==> config.mk <==
export PLATFORM = asap7
export DESIGN_NAME = efb_spi_wb_sequencer_flat
export DESIGN_NICKNAME = d
export VERILOG_FILES = /design/src/rtl/efb_spi_wb_sequencer_if.sv /design/src/rtl/efb_spi_wb_sequencer.sv /design/src/flat_wrapper.sv
export SDC_FILE = /design/constraint.sdc
export NUM_CORES = 1
export LEC_CHECK = 0
export ABC_AREA = 1
export BUFFER_PORTS_ARGS = -buffer_cell BUFx2_ASAP7_75t_R
export CORE_AREA = 1 1 11.4 9.5
export CORNER = BC
export DETAILED_ROUTE_END_ITERATION = 8
export DIE_AREA = 0 0 12.4 10.5
export GPL_TIMING_DRIVEN = 1
export SYNTH_ARGS = -nofsm -noshare
export SYNTH_HDL_FRONTEND = slang
export SYNTH_SLANG_ARGS = --single-unit
==> constraint.sdc <==
# times in ps, capacitances in fF
create_clock -name wb_clk_i -period 200 [get_ports wb_clk_i]
set_clock_uncertainty 20 [all_clocks]
set_input_delay 30 -clock wb_clk_i [delete_from_list [all_inputs] [get_ports wb_clk_i]]
set_output_delay 30 -clock wb_clk_i [all_outputs]
set_load 3 [all_outputs]
==> src/rtl/efb_spi_wb_sequencer_if.sv <==
// Wishbone master port toward the EFB SPI register file, plus the fabric-side TX and RX byte streams.
// master = the sequencer's view; slave = the EFB/fabric side.
interface efb_spi_wb_sequencer_if;
  logic       wb_cyc_o;
  logic       wb_stb_o;
  logic       wb_we_o;
  logic [7:0] wb_adr_o;
  logic [7:0] wb_dat_o;
  logic [7:0] wb_dat_i;
  logic       wb_ack_i;
  logic [7:0] tx_data;
  logic       tx_valid;
  logic       tx_ready;
  logic [7:0] rx_data;
  logic       rx_valid;
  logic       rx_ready;
  logic       init_done;

  modport master (
    output wb_cyc_o, wb_stb_o, wb_we_o, wb_adr_o, wb_dat_o,
    input  wb_dat_i, wb_ack_i,
    input  tx_data, tx_valid,
    output tx_ready,
    output rx_data, rx_valid,
    input  rx_ready,
    output init_done
  );

  modport slave (
    input  wb_cyc_o, wb_stb_o, wb_we_o, wb_adr_o, wb_dat_o,
    output wb_dat_i, wb_ack_i,
    output tx_data, tx_valid,
    input  tx_ready,
    input  rx_data, rx_valid,
    output rx_ready,
    input  init_done
  );
endinterface

==> src/rtl/efb_spi_wb_sequencer.sv <==
// EFB SPI sequencer: writes CR2/CR1, polls SR, moves RXDR bytes to the rx stream and tx stream bytes to TXDR.
// Latency: each Wishbone access is ack latency + 1; a received byte shows on rx_valid the edge after the RXDR ack.
// Backpressure: rx_ready low fills the RX buffer and RXDR reads stop; EFB_SPI_RX_FIFO_EN selects a 4-deep buffer.
module efb_spi_wb_sequencer #(
  parameter logic [7:0] ADR_CR1  = 8'h55,
  parameter logic [7:0] ADR_CR2  = 8'h56,
  parameter logic [7:0] ADR_TXDR = 8'h59,
  parameter logic [7:0] ADR_SR   = 8'h5A,
  parameter logic [7:0] ADR_RXDR = 8'h5B,
  parameter logic [7:0] CR2_VAL  = 8'h00,
  parameter logic [7:0] CR1_VAL  = 8'h80,
  parameter int         TRDY_BIT = 4,
  parameter int         RRDY_BIT = 3
) (
  input  logic                   wb_clk_i,
  input  logic                   wb_rst_i,
  efb_spi_wb_sequencer_if.master bus
);

  typedef enum logic [2:0] {INIT_CR2, INIT_CR1, RD_SR, DECIDE, RD_RX, WR_TX} state_t;

  state_t     state_q, state_d;
  logic       cyc_q, cyc_d, we_q, we_d;
  logic [7:0] adr_q, adr_d, dat_q, dat_d, sr_q, sr_d;
  logic       init_done_q, init_done_d;
  logic       ack, tx_take, rx_push, rx_pop, rx_full, rx_vld;
  logic [7:0] rx_head;

  // Acks outside an active cycle are ignored.
  assign ack = cyc_q && bus.wb_ack_i;

  always_ff @(posedge wb_clk_i or posedge wb_rst_i) begin
    if (wb_rst_i) begin
      state_q     <= INIT_CR2;
      cyc_q       <= 1'b0;
      we_q        <= 1'b0;
      adr_q       <= '0;
      dat_q       <= '0;
      sr_q        <= '0;
      init_done_q <= 1'b0;
    end else begin
      state_q     <= state_d;
      cyc_q       <= cyc_d;
      we_q        <= we_d;
      adr_q       <= adr_d;
      dat_q       <= dat_d;
      sr_q        <= sr_d;
      init_done_q <= init_done_d;
    end
  end

  // A bus state with cyc low has not issued yet; once issued it holds until ack.
  always_comb begin
    state_d     = state_q;
    cyc_d       = cyc_q;
    we_d        = we_q;
    adr_d       = adr_q;
    dat_d       = dat_q;
    sr_d        = sr_q;
    init_done_d = init_done_q;
    tx_take     = 1'b0;
    rx_push     = 1'b0;
    case (state_q)
      INIT_CR2: begin
        if (!cyc_q) begin
          cyc_d = 1'b1; we_d = 1'b1; adr_d = ADR_CR2; dat_d = CR2_VAL;
        end else if (ack) begin
          cyc_d = 1'b0; state_d = INIT_CR1;
        end
      end
      INIT_CR1: begin
        if (!cyc_q) begin
          cyc_d = 1'b1; we_d = 1'b1; adr_d = ADR_CR1; dat_d = CR1_VAL;
        end else if (ack) begin
          cyc_d = 1'b0; init_done_d = 1'b1; state_d = RD_SR;
        end
      end
      RD_SR: begin
        if (!cyc_q) begin
          cyc_d = 1'b1; we_d = 1'b0; adr_d = ADR_SR;
        end else if (ack) begin
          cyc_d = 1'b0; sr_d = bus.wb_dat_i; state_d = DECIDE;
        end
      end
      DECIDE: begin
        if (sr_q[RRDY_BIT] && !rx_full) begin
          state_d = RD_RX;
        end else if (sr_q[TRDY_BIT] && bus.tx_valid) begin
          tx_take = 1'b1; dat_d = bus.tx_data; state_d = WR_TX;
        end else begin
          state_d = RD_SR;
        end
      end
      RD_RX: begin
        if (!cyc_q) begin
          cyc_d = 1'b1; we_d = 1'b0; adr_d = ADR_RXDR;
        end else if (ack) begin
          cyc_d = 1'b0; rx_push = 1'b1; sr_d[RRDY_BIT] = 1'b0; state_d = DECIDE;
        end
      end
      WR_TX: begin
        if (!cyc_q) begin
          cyc_d = 1'b1; we_d = 1'b1; adr_d = ADR_TXDR;
        end else if (ack) begin
          cyc_d = 1'b0; sr_d[TRDY_BIT] = 1'b0; state_d = RD_SR;
        end
      end
      default: state_d = INIT_CR2;
    endcase
  end

  assign rx_pop = rx_vld && bus.rx_ready;

`ifdef EFB_SPI_RX_FIFO_EN
  logic [7:0] rx_mem [4];
  logic [1:0] rx_wr_ptr, rx_rd_ptr;
  logic [2:0] rx_cnt;

  assign rx_full = (rx_cnt == 3'd4);
  assign rx_vld  = (rx_cnt != 3'd0);
  assign rx_head = rx_mem[rx_rd_ptr];

  always_ff @(posedge wb_clk_i or posedge wb_rst_i) begin
    if (wb_rst_i) begin
      for (int i = 0; i < 4; i++) rx_mem[i] <= '0;
      rx_wr_ptr <= '0;
      rx_rd_ptr <= '0;
      rx_cnt    <= '0;
    end else begin
      if (rx_push) begin
        rx_mem[rx_wr_ptr] <= bus.wb_dat_i;
        rx_wr_ptr         <= rx_wr_ptr + 2'd1;
      end
      if (rx_pop) rx_rd_ptr <= rx_rd_ptr + 2'd1;
      case ({rx_push, rx_pop})
        2'b10:   rx_cnt <= rx_cnt + 3'd1;
        2'b01:   rx_cnt <= rx_cnt - 3'd1;
        default: rx_cnt <= rx_cnt;
      endcase
    end
  end
`else
  logic [7:0] rx_hold;
  logic       rx_hold_vld;

  assign rx_full = rx_hold_vld;
  assign rx_vld  = rx_hold_vld;
  assign rx_head = rx_hold;

  always_ff @(posedge wb_clk_i or posedge wb_rst_i) begin
    if (wb_rst_i) begin
      rx_hold     <= '0;
      rx_hold_vld <= 1'b0;
    end else if (rx_push) begin
      rx_hold     <= bus.wb_dat_i;
      rx_hold_vld <= 1'b1;
    end else if (rx_pop) begin
      rx_hold_vld <= 1'b0;
    end
  end
`endif

  assign bus.wb_cyc_o  = cyc_q;
  assign bus.wb_stb_o  = cyc_q;
  assign bus.wb_we_o   = we_q;
  assign bus.wb_adr_o  = adr_q;
  assign bus.wb_dat_o  = dat_q;
  assign bus.tx_ready  = tx_take;
  assign bus.rx_data   = rx_head;
  assign bus.rx_valid  = rx_vld;
  assign bus.init_done = init_done_q;

endmodule

==> src/flat_wrapper.sv <==
// flat-port wrapper written by rule: the top's interface ports become plain ports
module efb_spi_wb_sequencer_flat 
#(
  parameter logic [7:0] ADR_CR1  = 8'h55,
  parameter logic [7:0] ADR_CR2  = 8'h56,
  parameter logic [7:0] ADR_TXDR = 8'h59,
  parameter logic [7:0] ADR_SR   = 8'h5A,
  parameter logic [7:0] ADR_RXDR = 8'h5B,
  parameter logic [7:0] CR2_VAL  = 8'h00,
  parameter logic [7:0] CR1_VAL  = 8'h80,
  parameter int         TRDY_BIT = 4,
  parameter int         RRDY_BIT = 3
)
  (wb_clk_i, wb_rst_i, bus_wb_cyc_o, bus_wb_stb_o, bus_wb_we_o, bus_wb_adr_o, bus_wb_dat_o, bus_wb_dat_i, bus_wb_ack_i, bus_tx_data, bus_tx_valid, bus_tx_ready, bus_rx_data, bus_rx_valid, bus_rx_ready, bus_init_done);
  efb_spi_wb_sequencer_if bus_i ();
  input  logic wb_clk_i;
  input  logic wb_rst_i;
  output wire logic [$bits(bus_i.wb_cyc_o)-1:0] bus_wb_cyc_o;
  output wire logic [$bits(bus_i.wb_stb_o)-1:0] bus_wb_stb_o;
  output wire logic [$bits(bus_i.wb_we_o)-1:0] bus_wb_we_o;
  output wire logic [$bits(bus_i.wb_adr_o)-1:0] bus_wb_adr_o;
  output wire logic [$bits(bus_i.wb_dat_o)-1:0] bus_wb_dat_o;
  input wire logic [$bits(bus_i.wb_dat_i)-1:0] bus_wb_dat_i;
  input wire logic [$bits(bus_i.wb_ack_i)-1:0] bus_wb_ack_i;
  input wire logic [$bits(bus_i.tx_data)-1:0] bus_tx_data;
  input wire logic [$bits(bus_i.tx_valid)-1:0] bus_tx_valid;
  output wire logic [$bits(bus_i.tx_ready)-1:0] bus_tx_ready;
  output wire logic [$bits(bus_i.rx_data)-1:0] bus_rx_data;
  output wire logic [$bits(bus_i.rx_valid)-1:0] bus_rx_valid;
  input wire logic [$bits(bus_i.rx_ready)-1:0] bus_rx_ready;
  output wire logic [$bits(bus_i.init_done)-1:0] bus_init_done;
  assign bus_wb_cyc_o = bus_i.wb_cyc_o;
  assign bus_wb_stb_o = bus_i.wb_stb_o;
  assign bus_wb_we_o = bus_i.wb_we_o;
  assign bus_wb_adr_o = bus_i.wb_adr_o;
  assign bus_wb_dat_o = bus_i.wb_dat_o;
  assign bus_i.wb_dat_i = bus_wb_dat_i;
  assign bus_i.wb_ack_i = bus_wb_ack_i;
  assign bus_i.tx_data = bus_tx_data;
  assign bus_i.tx_valid = bus_tx_valid;
  assign bus_tx_ready = bus_i.tx_ready;
  assign bus_rx_data = bus_i.rx_data;
  assign bus_rx_valid = bus_i.rx_valid;
  assign bus_i.rx_ready = bus_rx_ready;
  assign bus_init_done = bus_i.init_done;
  efb_spi_wb_sequencer #(.ADR_CR1(ADR_CR1), .ADR_CR2(ADR_CR2), .ADR_TXDR(ADR_TXDR), .ADR_SR(ADR_SR), .ADR_RXDR(ADR_RXDR), .CR2_VAL(CR2_VAL), .CR1_VAL(CR1_VAL), .TRDY_BIT(TRDY_BIT), .RRDY_BIT(RRDY_BIT)) u_core (.wb_clk_i(wb_clk_i), .wb_rst_i(wb_rst_i), .bus(bus_i));
endmodule
Yosys cells after proc, flatten, opt, wreduce, memory -nomap -nowiden
Index checks and enable logic that the tools add are counted.
Storage, ports and cells
  register bits after elaboration: 36
  input port bits: 21
  output and inout bits: 30
  logic and storage cells: 100
Cells by class
  equality and inequality tests: 26
  mux-type cells: 39
  reduce and logical (&&, ||, !) cells: 24
Operators by type and width (number)
  $mux 8: 9
  $pmux 8 s5: 1
  $ne 2x1->1 const B: 13
  $mux 3: 8
  $pmux 8 s3: 1
  $ne 2x2->1 const B: 8
  $reduce_and 5->1: 3
  $mux 1: 14
  $pmux 3 s4: 1
  $reduce_and 6->1: 2
  $mux 5: 2
  $reduce_and 3->1: 3
  $reduce_bool 2->1: 4
  $eq 3x2->1 const B: 2
  $eq 3x3->1 const B: 2
  $pmux 1 s2: 3
  $reduce_bool 5->1: 1
  $reduce_or 5->1: 1
  $logic_and 1x1->1: 4
  $reduce_or 2->1: 2
  $eq 3x1->1 const B: 1
  $logic_not 3->1: 1
  $reduce_bool 3->1: 1
  $reduce_or 3->1: 1
  $logic_not 1->1: 1

Longest topological paths before layout
Gate-level depths: netlist (run 1).
  word-level depth: 5
  depth in mapped cells: 7
  mapped depth without buffers: 6

Worst setup path before layout (run 1)
Ideal clock, no wire load.
  path type: register -> register
  start point: register u_core.state_q[1]
  end point: register u_core.dat_q[0] (netlist: u_core.bus.wb_dat_o[0])
  library setup time: 15.1 ps
  arrival: 153.4 ps
  required time: 164.9 ps
  slack: 11.5 ps
  stages on the path, launching flop included: 6
  buffers on the path: 0
  clock period less this slack: 188.5 ps
  cell sequence: DFFASRHQNx1 -> INVx2 -> NAND3x2 -> OAI21x1 -> NAND2x1 -> NAND2x1
Between the ends
  cells in the longest elaborated chain, start to end: 3
  elaborated cells between the ends (all ways): 10
  classes of those cells: eq/ne (6); mux (1); reduce/logical (3)
RTL lines
  start, declared: line efb_spi_wb_sequencer.sv:22  | state_t state_q, state_d;
  start signal, assigned: line efb_spi_wb_sequencer.sv:42  | state_q <= state_d;
  $eq 3x2->1, or another cell as far along: line efb_spi_wb_sequencer.sv:63  | case (state_q)
  $ne 2x2->1 (no line), or another cell as far along
  $reduce_and 5->1 (no line)
  end signal, assigned: line efb_spi_wb_sequencer.sv:46  | dat_q <= dat_d;
  end, declared: line efb_spi_wb_sequencer.sv:24  | logic [7:0] adr_q, adr_d, dat_q, dat_d, sr_q, sr_d;
Several ways; a longest one is shown, not always the timed one.
A chain may end at the register's enable or synchronous reset.

Final worst setup path (run 1)
  start point: register u_core.state_q[2]
  end point: output bus_tx_ready
Between the ends
  cells in the longest elaborated chain, start to end: 2
RTL lines
  $eq 3x2->1: line efb_spi_wb_sequencer.sv:63
  $mux 1: line efb_spi_wb_sequencer.sv:63
  end, declared: line flat_wrapper.sv:27  | output wire logic [$bits(bus_i.tx_ready)-1:0] bus_tx_ready;
No other way between the ends.

==> metrics.log, run 1 <==
[metrics] result of the run: finished with violations
[metrics] violated checks: setup timing
[metrics] library cell with the largest summed area after synthesis: DFFASRHQNx1_ASAP7_75t_R
[metrics] CP cell instances: BUFx6f -> NAND3x2 -> NOR2x1 -> BUFx3
[metrics] Routability Congestion: 0.5086
[metrics] vias in the first global route: 1,776
[metrics] area of the mapped netlist: 25.21 um^2
[metrics] Bufs on Longest Clock Path: 2
[metrics] Max IR drop VDD: 10,670 uV
[metrics] fraction of final layout cells sized beyond drive strength 1: 0.3914
[metrics] Core Area: 86.78 um^2
[metrics] total stage count of the critical path: 4
[metrics] CTS tree: done
[metrics] data arrival time of the worst path: 153 ps
[metrics] average wire per cell in the routed design: 1.276 um
[metrics] largest net degree at the start of global routing: 19
[metrics] minimum clock period: 203.4 ps
[metrics] top cells by area in the synthesized netlist: DFFASRHQNx1_ASAP7_75t_R, NAND2x1_ASAP7_75t_R, INVx1_ASAP7_75t_R
[metrics] cell depth of the worst flop-to-flop path: 7
[metrics] power density over the cells: 39,220 nW/um^2
[metrics] M2 wire length: 183 um
[metrics] Routed WL: 467 um
[metrics] largest fanout on the critical path: 3
[metrics] static power due to leakage: 17.95 nW
[metrics] Top Metal Used: M5
[metrics] Die Area: 130.2 um^2
[metrics] total M3 wirelength after detailed routing: 212 um
[metrics] max-slew violation count: 0
[metrics] Gate Count Post-Synth: 185
[metrics] data required time of the worst path: 150 ps
[metrics] number of top-level pins: 51
[metrics] setup repair after global routing missed its margin: true
[metrics] share of flip-flops with an asynchronous set or reset: 1.000
[metrics] placed wire-length estimate after detailed placement: 356 um
[metrics] initial core utilization: 0.2905
[metrics] max incr delay on CP: 56 ps
[metrics] highest achievable clock rate: 4917 MHz
[metrics] nature of the critical path endpoint: output pin
[metrics] share of Yosys cell area claimed by the top area cell type: 0.4511
[metrics] Final Hold Vio Count: 0
[metrics] number of remaining DRC errors: 0
[metrics] Layout Nets: 324
[metrics] ANT cells: 0
[metrics] sequential element share of the synthesized area: 0.4511
[metrics] classification of the worst-slack hold path: input pin to flip-flop
[metrics] number of cell rows: 31
[metrics] clk sink count: 30
[metrics] endpoints failing setup: 1
[metrics] Crit Path Category: flip-flop to output pin
[metrics] Post-synth top flop: DFFASRHQNx1_ASAP7_75t_R
[metrics] Slew Limit Headroom: 0.7416
[metrics] root buffer cell: BUFx2_ASAP7_75t_R
[metrics] Remaining Overflow, GRT: 0
[metrics] multi-input logic area: 10.88 um^2
[metrics] count of maximum capacitance violations: 0
[metrics] Filler Cells Inserted: 477
[metrics] vertical extent of the die: 10.50 um
[metrics] clock edge transition at the registers on the reported setup and hold paths: 24 ps
[metrics] mean instance size in the synthesized netlist: 0.1363 um^2
[metrics] top cell family by delay on the critical path: flip-flops
[metrics] number of DRC markers after the initial detailed-route iteration: 42
[metrics] Die Width: 12.40 um
[metrics] area growth from synthesis to layout: 38.87%
[metrics] worst hold margin: 5.779 ps
[metrics] routed length on M4: 47 um
[metrics] number of instances on the worst hold path: 5
[metrics] first-pass GRT wire length: 784 um
[metrics] total via count after detailed routing: 1,818
[metrics] minimum setup slack in the final design: -3.367 ps
[metrics] worst path bufs/invs: 2
[metrics] worst slew pin tran: 82.69 ps
[metrics] YS warnings: 1
[metrics] total track usage: 0.04737
[metrics] vias per cell: 4.967
[metrics] count of TritonRoute iterations in the first routing pass: 2
[metrics] clock buffer count from CTS: 5
[metrics] post-route total power: 1.373 mW
[metrics] input/output buffers: 48
[metrics] clock network latency to the later pin of the worst-skew pair: 37 ps
[metrics] total of flip-flops plus latches after synthesis: 30
[metrics] period utilisation layout: 1.017
[metrics] antenna-violating nets left: 0
[metrics] H-tree depth: 2
[metrics] Sequential Area: 11.37 um^2
[metrics] nature of the critical path startpoint: flip-flop
[metrics] slowest library cell on the worst path: DFFASRHQNx1_ASAP7_75t_R
[metrics] distinct cell type count of the synthesized netlist: 23
-- sequential cells by signal, summed over array words and instances, names as in the netlist --
signal and count:
u_core.bus.init_done 1, u_core.bus.rx_data 8, u_core.bus.rx_valid 1, u_core.bus.wb_adr_o 5, u_core.bus.wb_cyc_o 1, u_core.bus.wb_dat_o 8, u_core.bus.wb_we_o 1, u_core.sr_q 2
u_core.state_q 3
-- repair_timing --
item                                   in CTS  in global routing
resized for setup                           3                  1
endpoints found under the hold margin      31                  0
setup buffers                               8                  1
setup endpoints to repair                   1                 11
pin swaps                                   2                  2
hold buffers                               28                  0
-- placed cells by master, fill, tap and decap left out, drive strengths merged --
cell type  count
AND3           5
INV           36
OAI21         12
AO21          10
NOR2          15
NAND2         46
NAND3          1
BUF           97
TIELO          2
NOR3           1
DFFASRHQN     30
OA21           1
AND2           9
TIEHI         30
OA211          1
AOI21          8
-- path summary, 6_finish.rpt --
path	startpoint	slack, ps	to
max in group asynchronous	wb_rst_i	96	u_core.bus.wb_dat_o[6]
max reg2reg	u_core.state_q[2]	0.7	u_core.bus.wb_dat_o[2]
min in group asynchronous	wb_rst_i	11	u_core.bus.rx_data[2]
max	u_core.state_q[2]	-3	bus_tx_ready
min	bus_tx_data[2]	6	u_core.bus.wb_dat_o[2]
min reg2reg	u_core.bus.wb_adr_o[4]	18	u_core.bus.wb_adr_o[4]
-- kinds of logic after synthesis --
group	share of synthesized area
flops	0.4511
compound gates	0.1359
other cells	0.003470
buf+inv	0.1145
simple gates	0.2950
-- stage by stage --
step | utilization | cells | worst slack (ps) | cell area [um^2] | setup TNS, ps
2_1_floorplan | - | 215 | 11.53 | 26.52 | 0
4_1_cts | 0.4021 | 365 | -3.958 | 34.89 | -16.45
6_report | 0.4034 | 366 | -3.367 | 35.01 | -3.367
3_3_place_gp | 0.3589 | 321 | 6.861 | 31.14 | 0
3_5_place_dp | 0.3589 | 321 | 4.437 | 31.14 | 0
5_1_grt | 0.4034 | 366 | -8.603 | 35.01 | -22.41
-- routing by layer --
layer / vias to the layer above / global-route usage
M1: 750 / -
M2: 953 / 0.1025
M3: 87 / 0.08664
M4: 28 / 0.02647
M5: 0 / 0.01856
M6: 0 / 0
M7: - / 0
-- power by group --
| group | total, mW | internal, mW | leakage, nW | switching (mW) |
|---|---|---|---|---|
| Clock | 0.188 | 0.104 | 0.723 | 0.0840 |
| Combinational | 0.782 | 0.328 | 13.8 | 0.454 |
| Sequential | 0.403 | 0.345 | 3.45 | 0.0579 |
| Total | 1.37 | 0.777 | 17.9 | 0.596 |
-- synthesized netlist by cell type, drive strengths merged (5+ instances only) --
library cell  count
NAND2            46
INV              35
DFFASRHQN        30
NOR2             15
OAI21            12
AO21             10
AND2              9
BUF               9
AOI21             8
AND3              5
-- final cells by class --
cell class / count / share of cell area
inverter: 35 / 0.04581
clock buffer: 7 / 0.02374
tie: 32 / 0.03998
timing repair buffer: 90 / 0.2012
multi-input combinational: 109 / 0.3107
clock inverter: 1 / 0.002082
tap: 62 / 0.05165
sequential: 30 / 0.3249
-- tightest hold or removal path: stages --
cell	delay, ps
BUFx2_ASAP7_75t_R	11
BUFx2_ASAP7_75t_R	12
AND2x2_ASAP7_75t_R	13
NAND2x1_ASAP7_75t_R	7
NAND2x1_ASAP7_75t_R	6
Power figures use the tool's default switching activity.
==> run 2: changes to the inputs <==
==> constraint.sdc (replaced) <==
# times in ps, capacitances in fF
create_clock -name wb_clk_i -period 230 [get_ports wb_clk_i]
set_clock_uncertainty 20 [all_clocks]
set_input_delay 34.5 -clock wb_clk_i [delete_from_list [all_inputs] [get_ports wb_clk_i]]
set_output_delay 34.5 -clock wb_clk_i [all_outputs]
set_load 3 [all_outputs]
==> run 2 against run 1 <==
Net effect:
- the run now ends clean
- die area stayed put
- critical endpoint unchanged
- sequential share of layout area grew 1.5 points
- register-to-register slack gained 23 ps
- via count is 4.5% lower
==> metrics.log, run 2 (same netlist as run 1, synthesis figures left out) <==
[metrics] result of the run: complete, no violations
[metrics] Cell Area, Placed: 30.97 um^2
[metrics] combinational share of power: 0.551
[metrics] initial core utilization: 0.2905
[metrics] total via count after detailed routing: 1,736
[metrics] ANT cells: 0
[metrics] fraction of final layout cells sized beyond drive strength 1: 0.3507
[metrics] Max IR drop VDD: 8127 uV
[metrics] clock edge transition at the registers on the reported setup and hold paths: 21 ps
[metrics] max-slew violation count: 0
[metrics] placed wire-length estimate after detailed placement: 355.9 um
[metrics] antenna-violating nets left: 0
[metrics] number of top-level pins: 51
[metrics] data required time of the worst path: 176 ps
[metrics] area growth from synthesis to layout: 32.68%
[metrics] Crit Path Category: flip-flop to output pin
[metrics] largest net degree at the start of global routing: 31
[metrics] share of power burned in the clock network: 0.141
[metrics] total track usage: 0.04641
[metrics] Final Hold Vio Count: 0
[metrics] fraction of power consumed by sequential logic: 0.308
[metrics] worst slew pin tran: 67.41 ps
[metrics] Core Area: 86.78 um^2
[metrics] endpoints failing setup: 0
[metrics] Routed WL: 467 um
[metrics] period utilisation layout: 0.9348
[metrics] root buffer cell: BUFx2_ASAP7_75t_R
[metrics] largest fanout on the critical path: 5
[metrics] number of cell rows: 31
[metrics] setup repair after global routing missed its margin: false
[metrics] Die Width: 12.40 um
[metrics] commonest non-fill, non-tap cell in the layout: BUFx2_ASAP7_75t_R
[metrics] H-tree depth: 2
[metrics] internal cell power: 0.6403 mW
[metrics] average wire per cell in the routed design: 1.334 um
[metrics] minimum clock period: 215.0 ps
[metrics] Remaining Overflow, GRT: 0
[metrics] vertical extent of the die: 10.50 um
[metrics] Sw Ratio: 0.4435
[metrics] first-pass GRT wire length: 767 um
[metrics] count of TritonRoute iterations in the first routing pass: 2
[metrics] clock network latency to the later pin of the worst-skew pair: 38 ps
[metrics] post-route insts no fill: 350
[metrics] commonest non-fill, non-tap cells in the layout: BUFx2_ASAP7_75t_R, NAND2x1_ASAP7_75t_R, INVx1_ASAP7_75t_R
[metrics] Bufs on Longest Clock Path: 2
[metrics] clk sink count: 30
[metrics] number of DRC markers after the initial detailed-route iteration: 37
[metrics] cell count after placement: 321
[metrics] Routability Congestion: 0.5268
[metrics] clock buffer count from CTS: 5
[metrics] final design area excluding fillers: 33.45 um^2
[metrics] power spent charging and discharging nets: 0.5102 mW
[metrics] vias per cell: 4.960
[metrics] CTS tree: done
[metrics] nature of the critical path endpoint: output pin
[metrics] Die Area: 130.2 um^2
[metrics] number of remaining DRC errors: 0
[metrics] minimum setup slack in the final design: 15.01 ps
[metrics] Slew Limit Headroom: 0.7894
[metrics] static power due to leakage: 16.48 nW
[metrics] nature of the critical path startpoint: flip-flop
[metrics] vias in the first global route: 1,711
[metrics] Setup Total Neg Slack: 0 ps
[metrics] input/output buffers: 48
[metrics] data arrival time of the worst path: 160 ps
[metrics] Layout Nets: 308
[metrics] pre-CTS setup slack: 23.92 ps
[metrics] count of maximum capacitance violations: 0
[metrics] highest achievable clock rate: 4651 MHz
[metrics] Post-Route Utilization: 0.3854
[metrics] classification of the worst-slack hold path: input pin to flip-flop
[metrics] power density over the cells: 34,400 nW/um^2
## run 2: path summary, 6_finish.rpt
kind / cells past startpoint / to / slack [ps] / from
setup / recovery: 4 / bus_tx_ready / 15 / u_core.state_q[1]
min in group asynchronous: 4 / u_core.bus.rx_data[2] / 12 / wb_rst_i
max in group asynchronous: 4 / u_core.bus.wb_dat_o[2] / 162 / wb_rst_i
hold / removal: 4 / u_core.bus.wb_dat_o[0] / 2 / bus_tx_data[0]
hold reg to reg: 1 / u_core.bus.wb_adr_o[4] / 18 / u_core.bus.wb_adr_o[4]
setup reg to reg: 6 / u_core.bus.wb_dat_o[0] / 24 / u_core.state_q[2]
## run 2: repair_timing
| action | 4_1_cts | 5_1_grt |
|---|---|---|
| resized for setup | 0 | 0 |
| endpoints found under the setup margin | 1 | 0 |
| hold buffers | 16 | 2 |
| hold endpoints to repair | 16 | 2 |
| setup buffers | 3 | 0 |
## run 2: routing by layer
metal	GRT usage	up-vias	wire [um]
M4	0.02491	31	44
M5	0.02304	0	28
M2	0.09926	909	185
M1	-	718	-
M3	0.08308	78	208
M6	0	0	0
M7	0	-	0
## run 2: worst max-delay path, stage by stage (launching register included)
cell and delay, ps:
DFFASRHQNx1_ASAP7_75t_R 50, INVx2_ASAP7_75t_R 16, NAND3x2_ASAP7_75t_R 18, NOR2x1_ASAP7_75t_R 17, BUFx2_ASAP7_75t_R 21
## run 2: power groups by stage
stage / combinational, mW / clock (mW) / sequential, mW
finish: 0.634 / 0.162 / 0.355
global route: 0.666 / 0.171 / 0.361
CTS: 0.640 / 0.166 / 0.356
detailed placement: 0.603 / 0 / 0.379
global placement: 0.601 / 0 / 0.379
floorplan: 0.518 / 0 / 0.365
## run 2: layout make-up
cell class                      count  area [um^2]
Multi-Input combinational cell    109        10.86
Fill cell                         492        53.33
Tap cell                           62        1.808
Timing Repair Buffer               74        5.511
Tie cell                           32        1.400
Clock inverter                      1      0.07290
Inverter                           35        1.589
Sequential cell                    30        11.37
Clock buffer                        7       0.8311
## run 2: per-stage QoR
step           power (mW)  hold WS [ps]
2_1_floorplan      0.8824         16.03
3_3_place_gp       0.9799         17.42
3_5_place_dp       0.9813         17.51
4_1_cts             1.162        0.3127
5_1_grt             1.198       0.08272
6_report            1.151         1.734
